$ cat src/rtl/sim_uart_pkg.sv
// Shared types and defaults for the simulation-side UART client.
package sim_uart_pkg;

    localparam int DEF_CLOCK_FREQ = 48_000_000;
    localparam int DEF_BAUD       = 115_200;

    typedef enum logic [2:0] {
        RxIdle,
        RxStart,
        RxData,
        RxStop,
        RxComplete,
        RxBreak
    } RxState;

endpackage

$ cat src/rtl/uart_rx_fifo.sv
// Show-ahead byte FIFO; a write while full is only accepted if a pop frees a slot.
module uart_rx_fifo #(
    parameter int DEPTH = 4
) (
    input  logic       sourceClk,
    input  logic       reset,
    input  logic       wr_en,
    input  logic [7:0] wr_data,
    input  logic       rd_en,
    output logic [7:0] rd_data,
    output logic       empty,
    output logic       full
);

    localparam int AW = $clog2(DEPTH);

    logic [7:0]    mem_q [DEPTH];
    logic [AW-1:0] wptr_q, wptr_d;
    logic [AW-1:0] rptr_q, rptr_d;
    logic [AW:0]   cnt_q, cnt_d;
    logic          do_rd, do_wr;

    assign empty   = (cnt_q == '0);
    assign full    = (cnt_q == (AW+1)'(DEPTH));
    assign rd_data = mem_q[rptr_q];
    assign do_rd   = rd_en & ~empty;
    assign do_wr   = wr_en & (~full | do_rd);

    always_comb begin
        wptr_d = wptr_q;
        rptr_d = rptr_q;
        cnt_d  = cnt_q;
        if (do_wr) wptr_d = wptr_q + AW'(1);
        if (do_rd) rptr_d = rptr_q + AW'(1);
        unique case ({do_wr, do_rd})
            2'b10:   cnt_d = cnt_q + (AW+1)'(1);
            2'b01:   cnt_d = cnt_q - (AW+1)'(1);
            default: cnt_d = cnt_q;
        endcase
    end

    always_ff @(posedge sourceClk) begin
        if (reset) begin
            wptr_q <= '0;
            rptr_q <= '0;
            cnt_q  <= '0;
        end else begin
            wptr_q <= wptr_d;
            rptr_q <= rptr_d;
            cnt_q  <= cnt_d;
        end
    end

    always_ff @(posedge sourceClk) begin
        if (do_wr) mem_q[wptr_q] <= wr_data;
    end

endmodule

$ cat src/rtl/uart_rx_client.sv
// 8N1 UART receiver for the sim client: deserializes the SoC tx line into a FIFO.
module uart_rx_client
    import sim_uart_pkg::*;
#(
    parameter int CLOCK_FREQ = DEF_CLOCK_FREQ,
    parameter int BAUD       = DEF_BAUD,
    parameter int FIFO_DEPTH = 4
) (
    input  logic       sourceClk,
    input  logic       reset,
    input  logic       cs,
    input  logic       rx_in,
    input  logic       rd_en,
    output logic [7:0] rx_byte,
    output logic       rx_valid,
    output logic       rx_complete,
    output logic       frame_err,
    output logic       overflow,
    output logic       busy
);

    localparam int CPB = CLOCK_FREQ / BAUD;
    localparam int CW  = $clog2(CPB);
    localparam logic [CW-1:0] HALF_M1 = CW'(CPB / 2 - 1);
    localparam logic [CW-1:0] FULL_M1 = CW'(CPB - 1);

    RxState        state_q, state_d;
    logic [1:0]    sync_q;
    logic [CW-1:0] cnt_q, cnt_d;
    logic [2:0]    idx_q, idx_d;
    logic [7:0]    shreg_q, shreg_d;
    logic          ferr_q, ferr_d;
    logic          ovf_q, ovf_d;
    logic          push;
    logic          rx_s;
    logic [7:0]    fifo_data;
    logic          fifo_empty, fifo_full;

    assign rx_s = sync_q[1];

    always_comb begin
        state_d = state_q;
        cnt_d   = cnt_q;
        idx_d   = idx_q;
        shreg_d = shreg_q;
        ferr_d  = ferr_q;
        push    = 1'b0;
        unique case (state_q)
            RxIdle: begin
                if (cs && !rx_s) begin
                    state_d = RxStart;
                    cnt_d   = '0;
                end
            end
            RxStart: begin
                if (cnt_q == HALF_M1) begin
                    cnt_d   = '0;
                    idx_d   = '0;
                    state_d = rx_s ? RxIdle : RxData;
                end else begin
                    cnt_d = cnt_q + CW'(1);
                end
            end
            RxData: begin
                if (cnt_q == FULL_M1) begin
                    cnt_d   = '0;
                    shreg_d = {rx_s, shreg_q[7:1]};
                    if (idx_q == 3'd7) state_d = RxStop;
                    else               idx_d   = idx_q + 3'd1;
                end else begin
                    cnt_d = cnt_q + CW'(1);
                end
            end
            RxStop: begin
                if (cnt_q == FULL_M1) begin
                    cnt_d = '0;
                    if (rx_s) begin
                        state_d = RxComplete;
                    end else begin
                        ferr_d  = 1'b1;
                        state_d = RxBreak;
                    end
                end else begin
                    cnt_d = cnt_q + CW'(1);
                end
            end
            RxComplete: begin
                push    = 1'b1;
                state_d = RxIdle;
            end
            RxBreak: begin
                if (rx_s) state_d = RxIdle;
            end
            default: state_d = RxIdle;
        endcase
        // Dropping cs abandons any frame in flight silently.
        if (!cs && state_q != RxIdle) begin
            state_d = RxIdle;
            push    = 1'b0;
            ferr_d  = ferr_q;
        end
    end

    // When full the FIFO is non-empty, so rd_en alone decides whether a slot frees.
    assign ovf_d = ovf_q | (push & fifo_full & ~rd_en);

    always_ff @(posedge sourceClk) begin
        if (reset) begin
            sync_q  <= 2'b11;
            state_q <= RxIdle;
            cnt_q   <= '0;
            idx_q   <= '0;
            shreg_q <= '0;
            ferr_q  <= 1'b0;
            ovf_q   <= 1'b0;
        end else begin
            sync_q  <= {sync_q[0], rx_in};
            state_q <= state_d;
            cnt_q   <= cnt_d;
            idx_q   <= idx_d;
            shreg_q <= shreg_d;
            ferr_q  <= ferr_d;
            ovf_q   <= ovf_d;
        end
    end

    uart_rx_fifo #(
        .DEPTH(FIFO_DEPTH)
    ) u_fifo (
        .sourceClk(sourceClk),
        .reset    (reset),
        .wr_en    (push),
        .wr_data  (shreg_q),
        .rd_en    (rd_en),
        .rd_data  (fifo_data),
        .empty    (fifo_empty),
        .full     (fifo_full)
    );

    assign rx_byte     = fifo_empty ? 8'h00 : fifo_data;
    assign rx_valid    = ~fifo_empty;
    assign rx_complete = push;
    assign frame_err   = ferr_q;
    assign overflow    = ovf_q;
    assign busy        = (state_q != RxIdle);

endmodule

$ cat config.mk
export PLATFORM = asap7
export DESIGN_NAME = uart_rx_client
export DESIGN_NICKNAME = d
export VERILOG_FILES = /design/src/rtl/sim_uart_pkg.sv /design/src/rtl/uart_rx_fifo.sv /design/src/rtl/uart_rx_client.sv
export SDC_FILE = /design/constraint.sdc
export NUM_CORES = 1
export LEC_CHECK = 0
export ABC_AREA = 1
export BUFFER_PORTS_ARGS = -buffer_cell BUFx4_ASAP7_75t_R
export CORE_MARGIN = 1
export CORE_UTILIZATION = 39
export CORNER = WC
export CTS_CLUSTER_DIAMETER = 25
export DETAILED_ROUTE_END_ITERATION = 8
export PLACE_DENSITY = 0.67
export SYNTH_ARGS = -nofsm -noshare
export SYNTH_HDL_FRONTEND = slang
export SYNTH_SLANG_ARGS = --single-unit
$ cat constraint.sdc
# times in ps, capacitances in fF
create_clock -name sourceClk -period 440 [get_ports sourceClk]
set_input_delay 88 -clock sourceClk [delete_from_list [all_inputs] [get_ports sourceClk]]
set_output_delay 88 -clock sourceClk [all_outputs]
set_load 0.5 [all_outputs]
## After elaboration in Yosys (flattened, before gate mapping)

Memories as Yosys holds them, arrays and structs flattened. A register that Yosys moved wholly into a read port is not among the register bits.
Index checks and enable logic that the tools add are counted.

| operators by class | value |
|---|---|
| reduce and logical (&&, ||, !) cells | 17 |
| $lt $le $gt $ge | 0 |
| bitwise operators | 11 |
| multiply operators | 0 |
| $add $sub $neg | 6 |
| div/mod/pow operators | 0 |
| shift operators | 0 |
| equality and inequality tests | 18 |
| mux-type cells | 25 |

Operators by type and width:

| operator | number |
|---|---|
| two-way mux 3 bit | 9 |
| two-way mux 9 bit | 3 |
| case mux 9 bit (3 select lines) | 1 |
| case mux 3 bit (5 select lines) | 1 |
| != test 2 bit (second input constant) | 7 |
| equality test 3 bit (second input constant) | 4 |
| case mux 3 bit (2 select lines) | 2 |
| adder 9 x 1 -> 9 bit (second input constant) | 1 |
| equality test 9 x 8 -> 1 bit (second input constant) | 1 |
| equality test 9 bit (second input constant) | 1 |
| two-way mux 8 bit | 1 |
| AND reduction 4 bit | 2 |
| adder 3 x 1 -> 3 bit (second input constant) | 2 |
| equality test 3 x 2 -> 1 bit (second input constant) | 2 |
| zero test 3 bit | 2 |
| two-way mux 2 bit | 3 |
| AND reduction 6 bit | 1 |
| nonzero test 3 bit | 2 |
| two-way mux 1 bit | 5 |
| inverter 1 bit | 5 |
| adder 2 x 1 -> 2 bit (second input constant) | 2 |
| AND 1 bit | 4 |
| AND reduction 2 bit | 2 |
| nonzero test 2 bit | 2 |
| other kinds (8) | 12 |

| storage, ports and cells | value |
|---|---|
| bits in writable memories | 32 |
| ROM bits | 0 |
| output and inout bits | 13 |
| memories | 1 |
| logic and storage cells | 88 |
| register bits after elaboration | 34 |
| bits in latches | 0 |

Memories:

| name | words | bits a word | rd ports | clocked after Yosys merged registers in | wr ports | RTL line | RTL |
|---|---|---|---|---|---|---|---|
| u_fifo.mem_q | 4 | 8 | 1 | 1 | 1 | uart_rx_fifo.sv:17 | `logic [7:0] mem_q [DEPTH];` |

## Depth between registers and ports, before layout

Gate-level depths: netlist of run 1.

| logic depth | value |
|---|---|
| word-level depth | 7 |
| depth in mapped cells | 10 |
| mapped depth without buffers | 9 |

## Modules after synthesis

A second synthesis of run 1 with hierarchy kept.

| unflattened totals | value |
|---|---|
| cells, all modules | 388 |
| area total of the unflattened synthesis | 51.555 µm² |

By module, submodules not included:

| module | cells each | sequential area each (µm²) | times used | area each (µm²) |
|---|---|---|---|---|
| uart_rx_fifo | 204 | 11.956 | 1 | 28.139 |
| uart_rx_client | 184 | 7.873 | 1 | 23.415 |

## Worst setup path after synthesis of run 1

OpenSTA, ideal clock, no wires.

| path | value |
|---|---|
| path type | register to register |
| start point | register u_fifo.cnt_q[0] |
| end point | memory u_fifo.mem_q[3][6] |
| data arrival time | 383.8 ps |
| required time | 411.6 ps |
| buffers on the path | 2 |
| path slack | 27.8 ps |
| cell stages (with the launch flop) | 10 |
| path through | DFFHQNx1 NAND2x2 INVx1 NAND2x1 NAND2x2 OR3x1 BUFx6f BUFx12f NAND2x2 OA21x2 |

| between the ends | value |
|---|---|
| longest elaborated chain between the ends | 7 |
| elaborated cells on any way between the ends | 9 |

Ends and longest elaborated chain:

| item | RTL line | RTL |
|---|---|---|
| start: declaration | uart_rx_fifo.sv:20 | `logic [AW:0] cnt_q, cnt_d;` |
| start signal: assignment | uart_rx_fifo.sv:50 | `cnt_q <= cnt_d;` |
| zero test 3 bit | uart_rx_fifo.sv:23 | `assign empty = (cnt_q == '0);` |
| inverter 1 bit | uart_rx_fifo.sv:26 | `assign do_rd = rd_en & ~empty;` |
| AND 1 bit | uart_rx_fifo.sv:26 |  |
| bitwise OR 1 bit * | uart_rx_fifo.sv:27 | `assign do_wr = wr_en & (~full \| do_rd);` |
| AND 1 bit * | uart_rx_fifo.sv:27 |  |
| two-way mux 1 bit * | uart_rx_fifo.sv:55 | `if (do_wr) mem_q[wptr_q] <= wr_data;` |
| two-way mux 1 bit (implied by the code) * | uart_rx_fifo.sv:55 |  |
| end: declaration | uart_rx_fifo.sv:17 |  |

Every way passes the cells marked *; elsewhere a longest branch is shown, timed or not.

==> results of run 1 <==
-- cells in the mapped netlist --
library cell	instances	share of area, %
INVx8	1	0.29
NAND2x1	53	9.3
OR2x2	3	0.53
NOR2x2	3	0.88
AO22x1	1	0.26
BUFx6f	4	1.2
NOR2x1	28	4.9
NAND3x1	10	3.2
NAND2x2	5	1.5
BUFx12f	5	2.6
XNOR2x2	2	0.64
AND2x2	11	1.9
OA21x2	44	9.0
OAI21x1	12	2.8
AND5x1	1	0.23
BUFx3	1	0.18
NOR3x1	1	0.32
OR3x1	7	1.2
AOI21x1	21	4.9
INVx1	30	2.6
XOR2x2	6	1.9
DFFHQNx1	68	40
AND3x1	10	1.8
OR2x4	1	0.23
BUFx2	6	0.88
AO21x1	39	6.8
-- worst max path at each step --
stage	startpoint	slack [ps]	endpoint	cells after the start
finish	register	-8	rx_byte[2]	5
detailed placement	u_fifo.cnt_q[1]	13	rx_byte[2]	6
global placement	u_fifo.cnt_q[1]	18	rx_byte[6]	6
floorplan	u_fifo.cnt_q[0]	28	u_fifo.mem_q[3][6]	9
global route	register	-26	rx_byte[5]	5
CTS	register	-12	rx_byte[2]	5
-- power breakdown --
| part | leakage [nW] | switching [W] | internal, W |
|---|---|---|---|
| Sequential | 201 | 0.00000386 | 0.000149 |
| Combinational | 550 | 0.0000193 | 0.0000155 |
| Clock | 36.3 | 0.0000502 | 0.0000646 |
-- metal layers --
metal	up-vias	routed length, um	GRT usage [%]
M7	-	0	0
M6	0	0	0
M5	0	16	1.716
M4	17	35	2.238
M3	70	381	11.07
M2	1667	326	12.84
M1	1289	-	-
-- cells by family after synthesis --
family / after synthesis / share of synthesized area [%]
buffers and inverters: 47 / 7.782
DFF: 68 / 39.79
xor gates and xnor gates: 8 / 2.575
and+or+nand+nor: 133 / 26.01
AOI/OAI and AO/OA: 117 / 23.84
-- repair_timing --
action | 4_1_cts | 5_1_grt
pin swaps | 1 | 1
setup buffers | 6 | 1
hold buffers | 0 | 0
gates resized for setup | 19 | 3
endpoints found under the setup margin | 10 | 9
-- final cells by class --
type                    instances  area, um^2  share of cell area, %
multi-input cells             258       26.19                  46.94
clock buffers                  13       1.837                  3.293
clock inverters                 2      0.1458                 0.2614
repair buffers                 38       3.805                  6.822
inverters                      31       1.545                  2.771
well taps                      82       2.391                  4.286
flip-flops and latches         68       19.87                  35.62
-- critical path: cells and delay by family (launching register included) --
kind | cells | cell delay (ps)
buf+inv | 2 | 76
flops | 1 | 100
compound gates | 3 | 94
-- through the flow --
| stage | std cells | area [um^2] | power [W] |
|---|---|---|---|
| floorplan | 373 | 49.83 | 0.0001876 |
| global placement | 470 | 52.74 | 0.0001927 |
| detailed placement | 470 | 52.74 | 0.0001930 |
| CTS | 491 | 55.59 | 0.0003038 |
| global route | 492 | 55.78 | 0.0003127 |
| finish | 492 | 55.78 | 0.0003037 |
-- registers in the layout, indices dropped and copies added (netlist names), named ones only --
| signal | cells |
|---|---|
| idx_q | 3 |
| cnt_q | 9 |
| sync_q | 2 |
| frame_err | 1 |
| u_fifo.cnt_q | 3 |
| shreg_q | 8 |
| u_fifo.mem_q | 32 |
| u_fifo.rptr_q | 2 |
| overflow | 1 |
| state_q | 3 |
| u_fifo.wptr_q | 2 |
==> reports/results.tsv, run 1 <==
metric	value	unit
drt_iter0_markers	44	
ff2ff_path_depth	9	
power.density_cell_area	5444	mW/mm^2
syn2layout_area_growth	11.94	%
drive_gt1_share	33.17	%
via_per_inst	6.185	
clk_pin_slew_worst_paths	34	ps
most_common_cell_on_crit_path	AO21x1	
slowest_delay	100	ps
clock-sinks	68	
clk_latency	91	ps
worstPathCellList	BUFx6f > AO21x1 > AO21x1 > AOI21x1 > BUFx4f	
num_rows	41	
fp.dieW	13.30	um
synth_seq_area_share	39.79	%
timing.critical_path.from_type	register	
gpl.final_weighted_congestion	0.4977	
tritoncts	done	
timing.max_cap.violations	0	
hold_path_class	primary input to register	
design.core.area	124.3	um^2
dp_wirelength	535.6	um
final_common_cell	DFFHQNx1	
count_of_vias_placed_by_the_detailed_router	3043	
path_max_fanout	15	
remaining_drc_errors	0	
yosysWarnings	1	
clock-root-buffer	BUFx4	
mostFrequentLayoutCells	65 x DFFHQNx1, 52 x NAND2x1, 44 x OA21x2	
grtUsageTotal	5.674	%
cp_data_arrival_time	360	ps
p_leak	787.2	nW
drt_pass1_iterations	3	
hold_end	idx_q[2]	
path_class	register to primary output	
end_kind	primary output	
rr_startpoint	state_q[2]	
dieHeight	13.30	um
postSynthRegisterBits	68	
grt_pass1_wl	1314	um
worst-endpoint-required	352	ps
worst_hold_path.num_cells	2	
tritoncts.num_buffers	9	
relSlewSlack	49.86	%
design.die.area	177.0	um^2
setup_ws	-8.037	ps
fin_nets	411	
num_io_pins	18	
ant_diodes	0	
globalRouteOverflowTotal	0	
post_synth.cell_area_avg	0.1336	um^2
timing_hold_violations_final	0	
vias_in_the_first_global_route	2978	
grt_start_max_net_pins	18	
routed_wirelength	759	um
clk_path_buf_depth	2	
routed_wirelength_normalized_by_instance_count	1.543	um
actual_transition_at_the_worst_max_transition_pin	160.4	ps
initial_core_util	40.08	%
vdd.ir_drop.worst	2.265	mV
status	finished with violations	
fin_worst_skew	6.329	ps
ctsHtreeMaxLevel	3	
final.period_utilization	101.8	%
rsz0062_at_grt	yes	
number_of_nets_produced_by_synthesis	378	
hp-start	reset	
fillers	629	
timing.hold.ws	39.12	ps
synthDistinctLibCells	26	
min_cycle_time_layout	448.0	ps
synth_area	49.83	um^2
crit-reg2reg-capture	u_fifo.mem_q[3][3]	
clock.fmax	2232	MHz
critPathSlowestCell	DFFHQNx1	
place.port_buffers	17	
post-route-util	44.86	%
regToRegSetupSlack	33	ps
fin_setup_tns	-52.98	ps
violations	setup timing	
antenna_violating_nets_post_route	0	
report.final.slew_viol_count	0	
setup_viol	8	
place_worst_setup_slack	13.26	ps
synthesis.instances	373	
Note: power is estimated with default switching activity, not from simulation.
==> inputs of run 2 (changes only) <==
--- a/config.mk
+++ b/config.mk
@@ -10,6 +10,7 @@
 export CORE_MARGIN = 1
 export CORE_UTILIZATION = 39
 export CORNER = WC
+export CTS_BUF_LIST = BUFx8_ASAP7_75t_R
 export CTS_CLUSTER_DIAMETER = 25
 export DETAILED_ROUTE_END_ITERATION = 8
 export PLACE_DENSITY = 0.67
==> run 2 against run 1 <==
Die area stayed put. The flow now finishes without violations. Worst setup slack gained 15 ps. Register-to-register slack worse by 4 ps. Core utilization fell by 0.29 points. Largest power group unchanged. Critical path depth did not move. First-iteration DRC count shrank 16%. Critical path type unchanged.
==> reports/results.tsv, run 2 (same netlist as run 1, synthesis figures left out) <==
metric	value	unit
initial_core_util	40.08	%
vias_in_the_first_global_route	2954	
clk_latency	75	ps
post-route-util	44.57	%
actual_transition_at_the_worst_max_transition_pin	159.8	ps
grt.m3_usage	11.02	%
worst-endpoint-required	352	ps
m4_routed_wl	40	um
clk_pin_slew_worst_paths	23	ps
fp.dieW	13.30	um
tritoncts	done	
tritoncts.num_buffers	9	
dieHeight	13.30	um
critPathSlowestCell	DFFHQNx1	
routed_wirelength	763	um
fin_worst_skew	4.204	ps
via_per_inst	6.192	
path_class	register to primary output	
most_common_cell_on_crit_path	AO21x1	
largest_register_ff_count	32	
remaining_drc_errors	0	
setup_viol	0	
clk_path_buf_depth	2	
hold_path_class	primary input to register	
relSlewSlack	50.05	%
design.die.area	177.0	um^2
grtUsageTotal	5.690	%
drt_iter0_markers	37	
report.final.slew_viol_count	0	
worstPathBufferInverterCount	2	
vdd.ir_drop.worst	2.755	mV
rsz0062_at_grt	yes	
hp-start	reset	
top_regs	u_fifo.mem_q x32, cnt_q x9, shreg_q x8	
worstPathCellList	BUFx6f > AO21x1 > AO21x1 > AOI21x1 > BUFx4	
drt_pass1_iterations	5	
globalRouteOverflowTotal	0	
p_leak	775.8	nW
drive_gt1_share	32.11	%
rr_startpoint	state_q[2]	
finalInstanceArea	55.42	um^2
ctsHtreeMaxLevel	3	
timing_hold_violations_final	0	
timing.max_cap.violations	0	
num_io_pins	18	
final_common_cell	DFFHQNx1	
timing.hold.ws	57.55	ps
place.port_buffers	17	
gr-usage-m4	2.350	%
min_cycle_time_layout	432.9	ps
gpl.final_weighted_congestion	0.4977	
cts_hold_buffers	0	
routed-wl-m3	381	um
cp_data_arrival_time	345	ps
status	completed	
place_worst_setup_slack	13.26	ps
design.core.area	124.3	um^2
final.period_utilization	98.39	%
critical_path.top_delay_family	flip-flops	
slowest_delay	96	ps
mostFrequentLayoutCells	67 x DFFHQNx1, 52 x NAND2x1, 44 x OA21x2	
clock-sinks	68	
grt.m2_usage	12.86	%
globalRoute.busiestLayer	M2	
count_of_vias_placed_by_the_detailed_router	3034	
dp_wirelength	535.6	um
syn2layout_area_growth	11.21	%
ant_diodes	0	
path_max_fanout	15	
registers.top_by_ff_count	u_fifo.mem_q	
dpl-instance-area	52.74	um^2
power.density_cell_area	5384	mW/mm^2
end_kind	primary output	
clock-root-buffer	BUFx8	
routed_wirelength_normalized_by_instance_count	1.557	um
antenna_violating_nets_post_route	0	
timing.critical_path.from_type	register	
clock.fmax	2310	MHz
grt_pass1_wl	1318	um
drt-m2-wl	326	um
fin_nets	409	
setup_ws	7.062	ps
grt_start_max_net_pins	18	
num_rows	41	
## run 2: path summary, 6_finish.rpt
check	endpoint	cells after the start	slack, ps
worst max-delay path	rx_byte[7]	5	7
worst min-delay path	idx_q[2]	2	58
worst max register to register	cnt_q[3]	6	29
worst min register to register	sync_q[1]	1	69
## run 2: final cells by class
| type | instances | area, um^2 |
|---|---|---|
| fillers | 621 | 68.92 |
| multi-input cells | 258 | 26.19 |
| flip-flops and latches | 68 | 19.84 |
| repair buffers | 36 | 3.485 |
| well taps | 82 | 2.391 |
| clock buffers | 9 | 1.575 |
| inverters | 31 | 1.545 |
| clock inverters | 6 | 0.3937 |
## run 2: through the flow
stage	total power [W]	TNS (ps)	std cells
final	0.0002984	0	490
after global routing	0.0003073	-19.69	490
after CTS	0.0003002	0	489
after detailed placement	0.0001930	0	470
after global placement	0.0001927	0	470
after floorplan	0.0001876	0	373
## run 2: worst reg2reg max path, stage by stage, from the launching register on
cell and delay, ps:
DFFHQNx2 132, NAND2x1 43, NOR2x1 36, OAI21x1 36
NAND2x1 25, OAI21x1 82, NOR2x1 45
## run 2: layer usage
metal / part of all wire [%] / vias up
M1: - / 1285
M2: 43 / 1657
M3: 50 / 75
M4: 5.2 / 17
M5: 1.8 / 0
M6: 0 / 0
M7: 0 / -
## run 2: repair_timing
item                       CTS  global route
cloned                       0             0
setup buffers                4             2
setup endpoints to repair    9             9
gates resized for setup     10             8
## run 2: power breakdown
part / internal [W] / switching, W
Combinational: 0.0000145 / 0.0000184
Clock: 0.0000578 / 0.0000524
Sequential: 0.000150 / 0.00000438
Total: 0.000222 / 0.0000752
==> inputs of run 3 (changes only) <==
--- a/config.mk
+++ b/config.mk
@@ -13,7 +13,7 @@
 export CTS_BUF_LIST = BUFx8_ASAP7_75t_R
 export CTS_CLUSTER_DIAMETER = 25
 export DETAILED_ROUTE_END_ITERATION = 8
-export PLACE_DENSITY = 0.67
+export PLACE_DENSITY = 0.69
 export SYNTH_ARGS = -nofsm -noshare
 export SYNTH_HDL_FRONTEND = slang
 export SYNTH_SLANG_ARGS = --single-unit
==> constraint.sdc (replaced) <==
# times in ps, capacitances in fF
create_clock -name sourceClk -period 363 [get_ports sourceClk]
set_input_delay 72.6 -clock sourceClk [delete_from_list [all_inputs] [get_ports sourceClk]]
set_output_delay 72.6 -clock sourceClk [all_outputs]
set_load 0.5 [all_outputs]
==> run 3 against run 2 <==
The run now ends with setup timing unresolved. Core utilization grew 7.0 points. Wire length grew 15%. Sequential share of layout area shrank 4.9 points. Critical path type unchanged. Critical endpoint is now rx_byte[2].
==> reports/results.tsv, run 3 (same netlist as run 1, synthesis figures left out) <==
metric	value	unit
hp-start	rx_in	
drt_iter0_markers	50	
min_cycle_time_layout	416.8	ps
p_leak	1027	nW
clock-sinks	68	
actual_transition_at_the_worst_max_transition_pin	112.4	ps
report.final.slew_viol_count	0	
initial_core_util	40.08	%
antenna_violating_nets_post_route	0	
grtUsageTotal	6.211	%
syn2layout_area_growth	28.76	%
fin_nets	470	
timing.critical_path.from_type	register	
grt_start_max_net_pins	18	
power	0.0003869	W
routed_wirelength_normalized_by_instance_count	1.597	um
ff2ff_path_depth	9	
clk_path_buf_depth	2	
grt_pass1_wl	1430	um
design.core.area	124.3	um^2
clk_pin_slew_worst_paths	23	ps
place.port_buffers	17	
final.period_utilization	114.8	%
worst_hold_path.num_cells	2	
drt_pass1_iterations	4	
finalInstanceArea	64.17	um^2
timing.max_cap.violations	0	
num_rows	41	
dieHeight	13.30	um
vias_in_the_first_global_route	3189	
clock.fmax	2399	MHz
registers.top_by_ff_count	u_fifo.mem_q	
setup_viol	52	
tritoncts	done	
via_per_inst	6.067	
status	finished with violations	
place_worst_setup_slack	-10.51	ps
worst-endpoint-required	290	ps
globalRouteOverflowTotal	0	
count_of_vias_placed_by_the_detailed_router	3343	
path_class	register to primary output	
end_kind	primary output	
fin_worst_skew	3.709	ps
timing.hold.ws	45.53	ps
regToRegSetupSlack	-36	ps
final_common_cell	DFFHQNx1	
clock-root-buffer	BUFx8	
ant_diodes	0	
ctsHtreeMaxLevel	3	
routed_wirelength	880	um
num_io_pins	18	
hold_end	sync_q[0]	
remaining_drc_errors	0	
timing_hold_violations_final	0	
hold_path_class	primary input to register	
fp.dieW	13.30	um
rsz0062_at_grt	yes	
dp_wirelength	560.1	um
design.die.area	177.0	um^2
gpl.final_weighted_congestion	0.5134	
rr_startpoint	u_fifo.cnt_q[0]	
relSlewSlack	64.89	%
tritoncts.num_buffers	9	
cp_data_arrival_time	344	ps
setup_ws	-53.76	ps
top_regs	u_fifo.mem_q x32, cnt_q x9, shreg_q x8	
path_max_fanout	6	
vdd.ir_drop.worst	3.840	mV
mostFrequentLayoutCells	68 x DFFHQNx1, 44 x OA21x2, 39 x AO21x1	
violations	setup timing	
largest_register_ff_count	32	
crit-reg2reg-capture	u_fifo.mem_q[2][6]	
drive_gt1_share	48.40	%
post-route-util	51.61	%
power.density_cell_area	6030	mW/mm^2
dpl-instance-area	55.70	um^2
clk_latency	75	ps
run 3: changes by cell type in the layout (fill, tap and decap cells not counted), sizes merged:
cell  delta
BUF     +61
run 3: cell type report:
type,instances,area [um^2]
fillers,595,60.17
multi-input cells,258,28.34
flip-flops and latches,68,19.83
repair buffers,97,10.00
well taps,82,2.391
inverters,31,1.633
clock buffers,9,1.575
clock inverters,6,0.3937
run 3: critical path, stage by stage, from the launching register on:
cell	delay [ps]
DFFHQNx1	91
INVx2	24
BUFx6f	32
AO21x1	32
AO21x1	36
AOI21x1	22
BUFx4f	30
run 3: stage by stage:
step / setup TNS (ps) / instances
final: -1402 / 551
after global routing: -2113 / 551
after CTS: -1177 / 534
after detailed placement: -208.1 / 498
after global placement: -73.38 / 498
after floorplan: -508.6 / 373
run 3: what timing repair did:
item / in CTS / in global routing
setup buffers: 20 / 16
cloned: 3 / 3
endpoints found under the setup margin: 49 / 64
gates resized for setup: 41 / 56
pin swaps: 14 / 41
hold buffers: 0 / 0
run 3: metal layers:
layer	track usage (%)	up-vias	share of wire (%)	routed length, um
M1	-	1406	-	-
M2	12.53	1818	37	329
M3	13.79	101	55	482
M4	2.014	18	5.9	52
M5	1.786	0	1.8	16
M6	0	0	0	0
M7	0	-	0	0
run 3: power breakdown:
part	switching (W)	leakage (nW)	internal (W)
logic	0.0000305	793	0.0000357
registers	0.00000398	199	0.000182
clock network	0.0000637	35.0	0.0000700
run 3: worst max-delay path by stage:
stage	to	cells past startpoint
after global placement	idx_q[1]	7
after CTS	rx_byte[7]	6
final	rx_byte[2]	6
after floorplan	u_fifo.mem_q[3][6]	8
after detailed placement	idx_q[1]	7
after global routing	rx_byte[0]	6
